**src/rtl/fact_pkg.sv**
```systemverilog
// rtl/fact_pkg.sv - shared FSM states, ALU select codes and limits for the factorial datapath
package fact_pkg;

  typedef enum logic [1:0] {
    ST_IDLE = 2'd0,
    ST_MUL  = 2'd1,
    ST_DEC  = 2'd2,
    ST_DONE = 2'd3
  } fact_state_e;

  localparam logic [2:0] ALU_MUL = 3'b000;
  localparam logic [2:0] ALU_DEC = 3'b100;

  localparam int FACT_MAX_N = 5;

endpackage

```
**src/rtl/factorial_ctrl.sv**
```systemverilog
// rtl/factorial_ctrl.sv - factorial sequencer driving the ALU; optional FACT_OVF_CHK_EN range short-cut
module factorial_ctrl
  import fact_pkg::*;
#(
  parameter int DATA_W = 8,
  parameter int MAX_N  = FACT_MAX_N
) (
  input  logic              clk,
  input  logic              rst_n,
  input  logic              start_i,
  input  logic [DATA_W-1:0] n_i,
  input  logic [DATA_W-1:0] alu_res_i,
  output logic [DATA_W-1:0] a_alu_o,
  output logic [DATA_W-1:0] b_alu_o,
  output logic [2:0]        sel_alu_o,
  output logic              busy_o,
  output logic              done_o,
  output logic [DATA_W-1:0] result_o,
  output logic              ovf_o
);

  localparam logic [DATA_W-1:0] ONE = DATA_W'(1);

  fact_state_e       state;
  logic [DATA_W-1:0] n_q;
  logic [DATA_W-1:0] acc_q;
  logic [DATA_W-1:0] result_q;
  logic              accept;
  logic              too_big;
  logic              res_load;

  assign accept = (state == ST_IDLE) && start_i;

`ifdef FACT_OVF_CHK_EN
  localparam logic [DATA_W-1:0] MAX_N_W = DATA_W'(MAX_N);
  assign too_big = (n_i > MAX_N_W);
`else
  assign too_big = 1'b0;
`endif

  // result/ovf load on every transition into DONE, from IDLE (short-cut) or from the final DEC
  assign res_load = (accept && ((n_i <= ONE) || too_big)) ||
                    ((state == ST_DEC) && (alu_res_i == ONE));

  // main sequencer: alternate multiply and decrement until N reaches one
  always_ff @(posedge clk or negedge rst_n) begin
    if (!rst_n) begin
      state    <= ST_IDLE;
      n_q      <= '0;
      acc_q    <= '0;
      result_q <= '0;
    end else begin
      case (state)
        ST_IDLE: begin
          if (start_i) begin
            n_q   <= n_i;
            acc_q <= ONE;
            if (too_big) begin
              result_q <= '1;
              state    <= ST_DONE;
            end else if (n_i <= ONE) begin
              result_q <= ONE;
              state    <= ST_DONE;
            end else begin
              state <= ST_MUL;
            end
          end
        end
        ST_MUL: begin
          acc_q <= alu_res_i;
          state <= ST_DEC;
        end
        ST_DEC: begin
          n_q <= alu_res_i;
          if (alu_res_i == ONE) begin
            result_q <= acc_q;
            state    <= ST_DONE;
          end else begin
            state <= ST_MUL;
          end
        end
        default: begin
          state <= ST_IDLE;
        end
      endcase
    end
  end

`ifdef FACT_OVF_CHK_EN
  logic ovf_q;

  // overflow flag follows result_o: set only by the out-of-range short-cut
  always_ff @(posedge clk or negedge rst_n) begin
    if (!rst_n) begin
      ovf_q <= 1'b0;
    end else if (res_load) begin
      ovf_q <= accept && too_big;
    end
  end

  assign ovf_o = ovf_q;
`else
  logic unused_load;
  assign unused_load = res_load;
  assign ovf_o       = 1'b0;
`endif

  // ALU drive decoded from registered state only, never from start_i
  always_comb begin
    a_alu_o   = '0;
    b_alu_o   = '0;
    sel_alu_o = ALU_MUL;
    case (state)
      ST_MUL: begin
        a_alu_o   = acc_q;
        b_alu_o   = n_q;
        sel_alu_o = ALU_MUL;
      end
      ST_DEC: begin
        a_alu_o   = n_q;
        sel_alu_o = ALU_DEC;
      end
      default: begin
        a_alu_o   = '0;
        b_alu_o   = '0;
        sel_alu_o = ALU_MUL;
      end
    endcase
  end

  assign busy_o   = (state != ST_IDLE);
  assign done_o   = (state == ST_DONE);
  assign result_o = result_q;

endmodule
```
**config.mk**
```make
export PLATFORM = asap7
export DESIGN_NAME = factorial_ctrl
export DESIGN_NICKNAME = d
export VERILOG_FILES = /design/src/rtl/fact_pkg.sv /design/src/rtl/factorial_ctrl.sv
export SDC_FILE = /design/constraint.sdc
export NUM_CORES = 1
export LEC_CHECK = 0
export ABC_AREA = 0
export BUFFER_PORTS_ARGS = -buffer_cell BUFx2_ASAP7_75t_R
export CORE_ASPECT_RATIO = 1.75
export CORE_MARGIN = 1
export CORE_UTILIZATION = 50
export CORNER = BC
export DETAILED_ROUTE_END_ITERATION = 7
export PLACE_DENSITY = 0.77
export SETUP_SLACK_MARGIN = 2.0
export SYNTH_ARGS = -nofsm -noshare
export SYNTH_HDL_FRONTEND = slang
export SYNTH_SLANG_ARGS = --single-unit
```
**constraint.sdc**
```tcl
# times in ps, capacitances in fF
create_clock -name clk -period 397 [get_ports clk]
set_clock_uncertainty 20 [all_clocks]
set_input_delay 79.4 -clock clk [delete_from_list [all_inputs] [get_ports clk]]
set_output_delay 79.4 -clock clk [all_outputs]
set_load 10 [all_outputs]
```
# ---- Word level (Yosys, flattened, before mapping)
# Cells that the tools add are included.
dict set report classes {
  order_cmp 1
  eq_ne 7
  muxes 15
  reduce_logical 7
}
# op n
set op_table {}
lappend op_table {{8-bit case mux with 2 select lines} 4}
lappend op_table {{8-bit 2-to-1 mux} 6}
lappend op_table {{8-bit by 1-bit == test with 1-bit output (second input constant)} 1}
lappend op_table {{8-bit by 1-bit less-or-equal comparator with 1-bit output (second input constant)} 1}
lappend op_table {{2-bit 2-to-1 mux} 3}
lappend op_table {{2-bit case mux with 3 select lines} 1}
lappend op_table {{2-bit nonzero test} 3}
lappend op_table {{2-bit == test (second input constant)} 2}
lappend op_table {{2-bit by 1-bit != test with 1-bit output (second input constant)} 2}
lappend op_table {{2-bit AND reduction} 2}
lappend op_table {{4-bit AND reduction} 1}
lappend op_table {{3-bit 2-to-1 mux} 1}
lappend op_table {{2-bit by 1-bit == test with 1-bit output (second input constant)} 1}
lappend op_table {{2-bit zero test} 1}
lappend op_table {{2-bit != test (second input constant)} 1}
dict set report word_totals {
  reg_bits 26
  in_bits 19
  output_inout_bits 30
  word_cells 34
}

# ---- Depth between registers and ports, before layout
# Gate-level depths: netlist of the first run.
dict set report logic_depth {
  word_depth 4
  ltp_mapped 6
  mapped_depth_nobuf 4
}

# ---- Worst setup path after synthesis of the first run
# No wires, ideal clock.
dict set report synth_path {
  path_type {reg2out}
  from {register state[0]}
  to {output b_alu_o[0]}
  arrival_ps 182.8
  t_required_ps 297.6
  setup_slack_ps 114.8
  path_stages_with_launch 5
  n_path_buf 1
  path_cell_list {DFFASRHQNx1 -> INVx1 -> NAND2x1 -> BUFx3 -> NOR2x1}
}
dict set report synth_between {
  elab_chain_cells 2
}
# element line
set synth_rtl {}
lappend synth_rtl {{start: declaration} factorial_ctrl.sv:24} ;# fact_state_e state;
lappend synth_rtl {{start signal: assignment} factorial_ctrl.sv:48} ;# state <= ST_IDLE;
lappend synth_rtl {{start signal: assignment} factorial_ctrl.sv:60} ;# state <= ST_DONE;
lappend synth_rtl {{start signal: assignment} factorial_ctrl.sv:63} ;# state <= ST_DONE;
lappend synth_rtl {{2-bit by 1-bit == test with 1-bit output} factorial_ctrl.sv:113} ;# case (state)
lappend synth_rtl {{8-bit 2-to-1 mux} factorial_ctrl.sv:113}
lappend synth_rtl {{end: declaration} factorial_ctrl.sv:14} ;# output logic [DATA_W-1:0] b_alu_o,
# Every way passes these cells.

# ---- Worst setup path after layout of the first run
dict set report layout_path {
  from {register state[1]}
  to {output a_alu_o[4]}
}
dict set report layout_between {
  elab_chain_cells 2
  elab_cells_between_ends 3
  cone_classes {eq/ne: 2; mux: 1}
}
# element line
set layout_rtl {}
lappend layout_rtl {{2-bit == test or 2-bit by 1-bit == test with 1-bit output (tied branches)} factorial_ctrl.sv:113}
lappend layout_rtl {{8-bit case mux with 2 select lines (*)} factorial_ctrl.sv:113}
lappend layout_rtl {{end: declaration} factorial_ctrl.sv:13} ;# output logic [DATA_W-1:0] a_alu_o,
# Mark *: on every way between the ends. The rest lies on a longest branch, timed or not.

==> impl_metrics.ini, run 1 <==
[clock_tree]
cts.sinks = 26
cts_tree = built
root_buffer = BUFx2
path_clk_slew_ps = 29
cts_made_buffers = 3
cts_resized = 0
clock_path_buffers = 2
h-tree-depth = 1
hold_buffers = 0
postCtsSetupRepairBufs = 0
clk_latency_ps = 36

[floorplan]
start_util_pct = 52.1
core_area_um2 = 41.1
rows = 31
dieArea_um2 = 74.1
die_y_um = 10.7
fp.dieW_um = 6.95
ios = 49

[critical_path]
cp.arrival_ps = 267
worst-path-max-fanout = 27
crit_path_end_kind = output port
reg2reg_from = state[1]$_DFFE_PN0P_
critical_path_class = flop to output port
cp.required_ps = 298
reg2reg_to = result_o[1]$_DFFE_PN0P_
cp-endpoint = a_alu_o[4]
start_kind = flop
startpoint = state[1]$_DFFE_PN0P_
reg2reg_depth = 4
slowest_delay_ps = 73
r2r_setup_slack_ps = 120
slowest_stage = DFFASRHQNx1
crit_chain = INVx1 > NAND2x2 > OAI22x1 > BUFx2

[logic_synthesis]
ys_seq_area_share_pct = 46.0
syn_area_per_cell_um2 = 0.142
synth.largest_area_cell = DFFASRHQNx1
synthCells = 151
yosys-top-cells-area = DFFASRHQNx1, AOI211x1, OAI22x1
synth-seq-cells = 26
synth_area_um2 = 21.4
synthDominantCellAreaShare_pct = 46.0
synth.distinct_cells = 22
yosys_warnings = 1

[global_route]
grt_pass1_vias = 1582
grt_first_pass_wirelength_um = 717
grt_max_degree = 28
overflow = 0
grt_usage_pct = 7.39

[sta]
tightest_slew_ps = 107
fin_crit_sh_pct = 92.4
setup_violations = 0
fmax_ghz = 2.73
rsz0062_at_grt = false
fin_crit_ps = 367
slew_headroom_pct = 66.7
hold_viol = 0
tns_ps = 0
finalWorstSetupSlack_ps = 30.1
drv_slew = 0

[detailed_routing]
wl_per_cell_um = 1.60
viasPerCell = 5.73
route.detailed.drc = 0
drt_iter0_markers = 19
dr_wl_m4_um = 36
num_vias = 1586
ant_nets = 0
m2Wirelength_um = 139
dr.max_layer_used = M5
m3_length_um = 247
drt-total-wl_um = 443
firstDrtPassIters = 2

[run_status]
run_status = finished clean

[finish]
areaGrowthSynthToFinish_pct = 26.2
drive_above_1_share_pct = 31.6
fin_nets = 236
n_antenna_cell = 0

[placement]
dp_slack_ps = 77.4
port_buffers = 45
place_congestion = 0.526
hpwl_um = 364

[job]
drv_cap = 0

[hold_path]
hp-class = flop to flop

[power]
power_density_nw_per_um2 = 22000
p_leak_nw = 11.4
ir_drop_mv = 6.63
## per-layer routing
metal	up-vias	track usage (%)
M1	617	-
M2	853	13.1
M3	90	17.1
M4	26	2.65
M5	0	2.76
M6	0	0
M7	-	0
## worst min path at each step
| stage | from | endpoint | cells past startpoint |
|---|---|---|---|
| floorplan | result_o[0]$_DFFE_PN0P_ | result_o[0]$_DFFE_PN0P_ | 1 |
| global placement | result_o[0]$_DFFE_PN0P_ | result_o[0]$_DFFE_PN0P_ | 1 |
| detailed placement | result_o[0]$_DFFE_PN0P_ | result_o[0]$_DFFE_PN0P_ | 1 |
| CTS | result_o[0]$_DFFE_PN0P_ | result_o[0]$_DFFE_PN0P_ | 1 |
| global route | result_o[0]$_DFFE_PN0P_ | result_o[0]$_DFFE_PN0P_ | 1 |
| finish | result_o[0]$_DFFE_PN0P_ | result_o[0]$_DFFE_PN0P_ | 1 |
## worst max-delay path: cells and delay by family (launching register included)
| kind | cells | cell delay [ps] |
|---|---|---|
| buf+inv | 2 | 73 |
| flops | 1 | 73 |
| compound gates | 1 | 16 |
| simple gates | 1 | 63 |
## Yosys cell counts (all sizes together)
master     instances
OAI21              1
AO21              18
AO32               7
NOR2               9
AOI211             8
BUF               13
DFFASRHQN         26
OR5                1
OR3                2
TIEHI              1
INV               22
AOI21              1
AND3               8
NAND2             12
TIELO              1
OR4                3
OAI22              8
OA21              10
## where the power goes
| group | internal (W) | total, W | leakage (nW) | switching (W) |
|---|---|---|---|---|
| clock network | 0.0000104 | 0.0000378 | 0.130 | 0.0000274 |
| registers | 0.000141 | 0.000191 | 2.95 | 0.0000501 |
| logic | 0.000120 | 0.000368 | 8.31 | 0.000248 |
## logic make-up after synthesis
family | count (synthesis) | synth area share, %
AOI/OAI and AO/OA | 53 | 29.4
DFF | 26 | 46.0
and+or+nand+nor | 35 | 14.9
buffers and inverters | 35 | 9.31
other | 2 | 0.408
## metrics by stage
stage                     power [W]  instances  hold WS, ps  instance area (um^2)  util, %
after CTS                  0.000598        277         21.3                  27.1     65.8
final                      0.000597        277         20.9                  27.1     65.8
after global placement     0.000556        274         19.4                  26.9     65.3
after floorplan            0.000501        178         18.1                  22.6        -
after detailed placement   0.000562        274         20.9                  26.9     65.3
after global routing       0.000613        277         22.5                  27.1     65.8
## registers in the layout, summed over array words and instances, names as in the netlist
register  count
result_o      8
acc_q         8
state         2
n_q           8
## area by class of cell
cell class              count  area [um^2]
fillers                   257         14.1
well taps                  62         1.81
inverters                  22        0.962
multi-input cells          88         9.51
flip-flops and latches     26         9.86
repair buffers             47         3.46
clock buffers               3        0.219
tie cells                  29         1.27
## cells in the final DEF, fill, tap and decap left out, drive strengths merged
cell type and count:
AOI211 8, DFFASRHQN 26, AO21 18, OR4 3, OR3 2, TIELO 3
TIEHI 26, AOI21 1, OR5 1, OA21 10, NOR2 9, BUF 50
AND3 8, AO32 7, OAI21 1, INV 22, OAI22 8, NAND2 12
Power figures use the tool's default switching activity.
==> run 2: changes to the inputs <==
==> constraint.sdc (replaced) <==
# times in ps, capacitances in fF
create_clock -name clk -period 350 [get_ports clk]
set_clock_uncertainty 20 [all_clocks]
set_input_delay 70 -clock clk [delete_from_list [all_inputs] [get_ports clk]]
set_output_delay 70 -clock clk [all_outputs]
set_load 10 [all_outputs]
==> impl_metrics.ini, run 2 (same netlist as run 1, synthesis figures left out) <==
[floorplan]
rows = 31
fp.dieW_um = 6.95
die_y_um = 10.7
core_area_um2 = 41.1
ios = 49
dieArea_um2 = 74.1
start_util_pct = 52.1

[placement]
place_congestion = 0.525
hpwl_um = 358
placed_cell_area_um2 = 26.9
port_buffers = 45

[finish]
final_common_cell = BUFx2
final_cell_mix = BUFx2, DFFASRHQNx1, TIEHIx1, INVx1
fillers = 241
n_antenna_cell = 0
areaGrowthSynthToFinish_pct = 27.5
postLayoutCoreUtil_pct = 66.5
fin_nets = 237
stdcell_area_um2 = 27.3
drive_above_1_share_pct = 32.3

[sta]
drv_slew = 0
fin_crit_ps = 326
hold_viol = 0
fmax_ghz = 3.07
slew_headroom_pct = 67.6
rsz0062_at_grt = false
tightest_slew_ps = 104
tns_ps = 0
fin_crit_sh_pct = 93.2
setup_violations = 0

[power]
p_leak_nw = 11.6
power_density_nw_per_um2 = 25400
ir_drop_mv = 7.75

[critical_path]
crit_path_end_kind = output port
cp.required_ps = 260
cp_num_buf_inv = 2
reg2reg_to = result_o[7]$_DFFE_PN0P_
cp.arrival_ps = 236
critical_path_class = flop to output port
worst-path-max-fanout = 27
r2r_setup_slack_ps = 107
crit_family = flip-flops
slowest_delay_ps = 73
crit_chain = INVx1 > NAND2x2 > OAI22x1 > BUFx2
reg2reg_from = state[1]$_DFFE_PN0P_
reg2reg_depth = 4
slowest_stage = DFFASRHQNx1
start_kind = flop

[job]
drv_cap = 0

[clock_tree]
cts_resized = 0
hold_buffers = 0
root_buffer = BUFx2
cts_made_buffers = 3
path_clk_slew_ps = 32
h-tree-depth = 1
clk_latency_ps = 37
cts.sinks = 26
cts_tree = built
clock_path_buffers = 2
postCtsSetupRepairBufs = 0

[global_route]
grt_usage_pct = 7.34
grt_max_degree = 28
grt_first_pass_wirelength_um = 703
grt_pass1_vias = 1571
overflow = 0

[detailed_routing]
wl_per_cell_um = 1.59
drt-total-wl_um = 444
ant_nets = 0
drt_iter0_markers = 42
viasPerCell = 5.82
firstDrtPassIters = 2
route.detailed.drc = 0
num_vias = 1624

[run_status]
run_status = finished clean

[hold_path]
hp-class = input pin to async pin
[run 2: cell types whose count changed in the layout (fill, tap and decap cells not counted), sizes merged]
cell	previous run	this run
BUF	50	52
[run 2: where the power goes]
| group | total [W] | switching, W | internal [W] | leakage [nW] |
|---|---|---|---|---|
| clock | 0.0000582 | 0.0000336 | 0.0000246 | 0.283 |
| combinational | 0.000420 | 0.000282 | 0.000138 | 8.37 |
| sequential | 0.000217 | 0.0000569 | 0.000160 | 2.95 |
[run 2: stage by stage]
step                      total power (W)  std cells  setup slack [ps]  hold slack (ps)
final                            0.000695        279              23.8             20.8
after global routing             0.000713        279              16.0             21.5
after CTS                        0.000696        279              26.5             21.3
after detailed placement         0.000640        275              72.4             22.5
after global placement           0.000634        275              77.5             19.4
after floorplan                  0.000569        178              77.2             18.1
[run 2: worst max-delay path by stage]
stage               cells after the start            startpoint         end
detailed placement                      4  state[1]$_DFFE_PN0P_  a_alu_o[5]
global route                            4  state[1]$_DFFE_PN0P_  a_alu_o[5]
finish                                  4  state[1]$_DFFE_PN0P_  a_alu_o[5]
global placement                        4  state[1]$_DFFE_PN0P_  a_alu_o[7]
floorplan                               4  state[0]$_DFFE_PN0P_  b_alu_o[0]
CTS                                     4  state[1]$_DFFE_PN0P_  a_alu_o[5]
[run 2: area by class of cell]
type	count	area, um^2	share of cell area (%)
repair buffers	48	3.54	13.0
well taps	62	1.81	6.61
tie cells	29	1.27	4.64
multi-input cells	88	9.51	34.8
flip-flops and latches	26	9.86	36.1
inverters	22	0.962	3.52
clock buffers	4	0.394	1.44
[run 2: layer usage]
metal | part of all wire, % | wire [um] | GRT usage [%]
M4 | 7.2 | 32 | 2.54
M2 | 32 | 142 | 13.4
M3 | 56 | 248 | 16.7
M6 | 0 | 0 | 0
M5 | 4.5 | 20 | 2.93
M7 | 0 | 0 | 0
==> run 3: changes to the inputs <==
--- a/config.mk
+++ b/config.mk
@@ -8,10 +8,11 @@
 export ABC_AREA = 0
 export BUFFER_PORTS_ARGS = -buffer_cell BUFx2_ASAP7_75t_R
 export CORE_ASPECT_RATIO = 1.75
-export CORE_MARGIN = 1
+export CORE_MARGIN = 1.5
 export CORE_UTILIZATION = 50
 export CORNER = BC
 export DETAILED_ROUTE_END_ITERATION = 7
+export GPL_TIMING_DRIVEN = 0
 export PLACE_DENSITY = 0.77
 export SETUP_SLACK_MARGIN = 2.0
 export SYNTH_ARGS = -nofsm -noshare
==> impl_metrics.ini, run 3 (same netlist as run 1, synthesis figures left out) <==
[critical_path]
startpoint = state[0]$_DFFE_PN0P_
start_kind = flop
reg2reg_to = n_q[6]$_DFFE_PN0P_
cp.required_ps = 260
crit_path_end_kind = output port
cp-endpoint = a_alu_o[4]
worst-path-max-fanout = 10
reg2reg_from = state[0]$_DFFE_PN0P_
cp.arrival_ps = 238
reg2reg_depth = 6
critical_path_class = flop to output port
r2r_setup_slack_ps = 120

[placement]
dp_cells = 285
place_congestion = 0.538
port_buffers = 45
hpwl_um = 391

[sta]
tightest_slew_ps = 81.4
fin_crit_sh_pct = 93.7
drv_slew = 0
setup_violations = 0
hold_viol = 0
rsz0062_at_grt = false
fmax_ghz = 3.05
fin_crit_ps = 328
tns_ps = 0
slew_headroom_pct = 74.6

[clock_tree]
clock_path_buffers = 2
root_buffer = BUFx2
cts_resized = 0
path_clk_slew_ps = 29
clk_latency_ps = 36
postCtsSetupRepairBufs = 0
hold_buffers = 0
cts.sinks = 26
cts_made_buffers = 3
h-tree-depth = 1
cts_tree = built

[detailed_routing]
m2Wirelength_um = 140
ant_nets = 0
m3_length_um = 254
dr_wl_m4_um = 54
drt-total-wl_um = 468
firstDrtPassIters = 2
drt_iter0_markers = 28
num_vias = 1660
route.detailed.drc = 0
viasPerCell = 5.76
wl_per_cell_um = 1.63

[power]
power.internal_w = 0.000316
finalPower_w = 0.000691
combPwrFrac_pct = 63.0
switching_power_w = 0.000374
ir_drop_mv = 8.25
power_density_nw_per_um2 = 24700
pwr-share-clk_pct = 6.2
p_leak_nw = 12.3
pwr-share-seq_pct = 30.8
switching_share_pct = 54.2

[floorplan]
fp.dieW_um = 7.95
dieArea_um2 = 92.7
core_area_um2 = 41.1
start_util_pct = 52.1
die_y_um = 11.7
rows = 31
ios = 49

[finish]
final_cell_mix = BUFx2, DFFASRHQNx1, TIEHIx1, INVx1, AO21x1
stdcell_count = 288
final_common_cell = BUFx2
areaGrowthSynthToFinish_pct = 30.5
fin_nets = 247
n_antenna_cell = 0
drive_above_1_share_pct = 35.4

[global_route]
grt_pass1_vias = 1638
grt_first_pass_wirelength_um = 757
grt_max_degree = 27
grt_usage_pct = 6.32
overflow = 0

[hold_path]
hp-class = flop to flop

[job]
drv_cap = 0

[run_status]
run_status = finished clean
[run 3: worst min-delay path by stage]
stage | cells after the start | end | slack (ps) | from
4_1_cts | 1 | result_o[0]$_DFFE_PN0P_ | 20 | result_o[0]$_DFFE_PN0P_
6_report | 1 | result_o[0]$_DFFE_PN0P_ | 20 | result_o[0]$_DFFE_PN0P_
3_3_place_gp | 1 | result_o[0]$_DFFE_PN0P_ | 19 | result_o[0]$_DFFE_PN0P_
2_1_floorplan | 1 | result_o[0]$_DFFE_PN0P_ | 18 | result_o[0]$_DFFE_PN0P_
3_5_place_dp | 1 | result_o[0]$_DFFE_PN0P_ | 20 | result_o[0]$_DFFE_PN0P_
5_1_grt | 1 | acc_q[0]$_DFFE_PN0P_ | 20 | rst_n
[run 3: power groups by stage]
stage / Combinational [W] / Sequential [W] / Clock, W
2_1_floorplan: 0.000359 / 0.000210 / 0
3_3_place_gp: 0.000431 / 0.000215 / 0
3_5_place_dp: 0.000434 / 0.000216 / 0
4_1_cts: 0.000435 / 0.000213 / 0.0000433
5_1_grt: 0.000450 / 0.000216 / 0.0000456
6_report: 0.000435 / 0.000213 / 0.0000425
[run 3: per-layer routing]
metal | GRT usage (%) | share of wire (%) | vias to the layer above
M7 | 0 | 0 | -
M6 | 0 | 0 | 0
M5 | 1.79 | 4.1 | 0
M4 | 2.55 | 12 | 26
M3 | 14.3 | 54 | 111
M2 | 11.8 | 30 | 884
M1 | - | - | 639
[run 3: cell type report]
| class | instances | area, um^2 |
|---|---|---|
| fillers | 231 | 13.1 |
| clock buffers | 3 | 0.219 |
| well taps | 62 | 1.81 |
| multi-input cells | 88 | 9.56 |
| plain buffers | 13 | 1.04 |
| repair buffers | 45 | 3.28 |
| flip-flops and latches | 26 | 9.86 |
| tie cells | 29 | 1.27 |
| inverters | 22 | 0.962 |
[run 3: stage by stage]
stage / hold WS [ps] / instance area, um^2 / utilization [%] / setup WS, ps
final: 19.9 / 28.0 / 68.1 / 22.2
after detailed placement: 20.0 / 27.7 / 67.4 / 54.4
after CTS: 20.5 / 27.9 / 67.9 / 10.8
after global routing: 20.0 / 28.0 / 68.1 / 13.0
after floorplan: 18.1 / 22.6 / - / 77.2
after global placement: 19.4 / 27.7 / 67.4 / 56.7
[run 3: worst max-delay path, cell delays in order, from the launching register on]
cell and delay [ps]:
DFFASRHQNx1 62, NAND2x2 25, BUFx2 32, BUFx2 36
OAI22x1 12, BUFx2 27
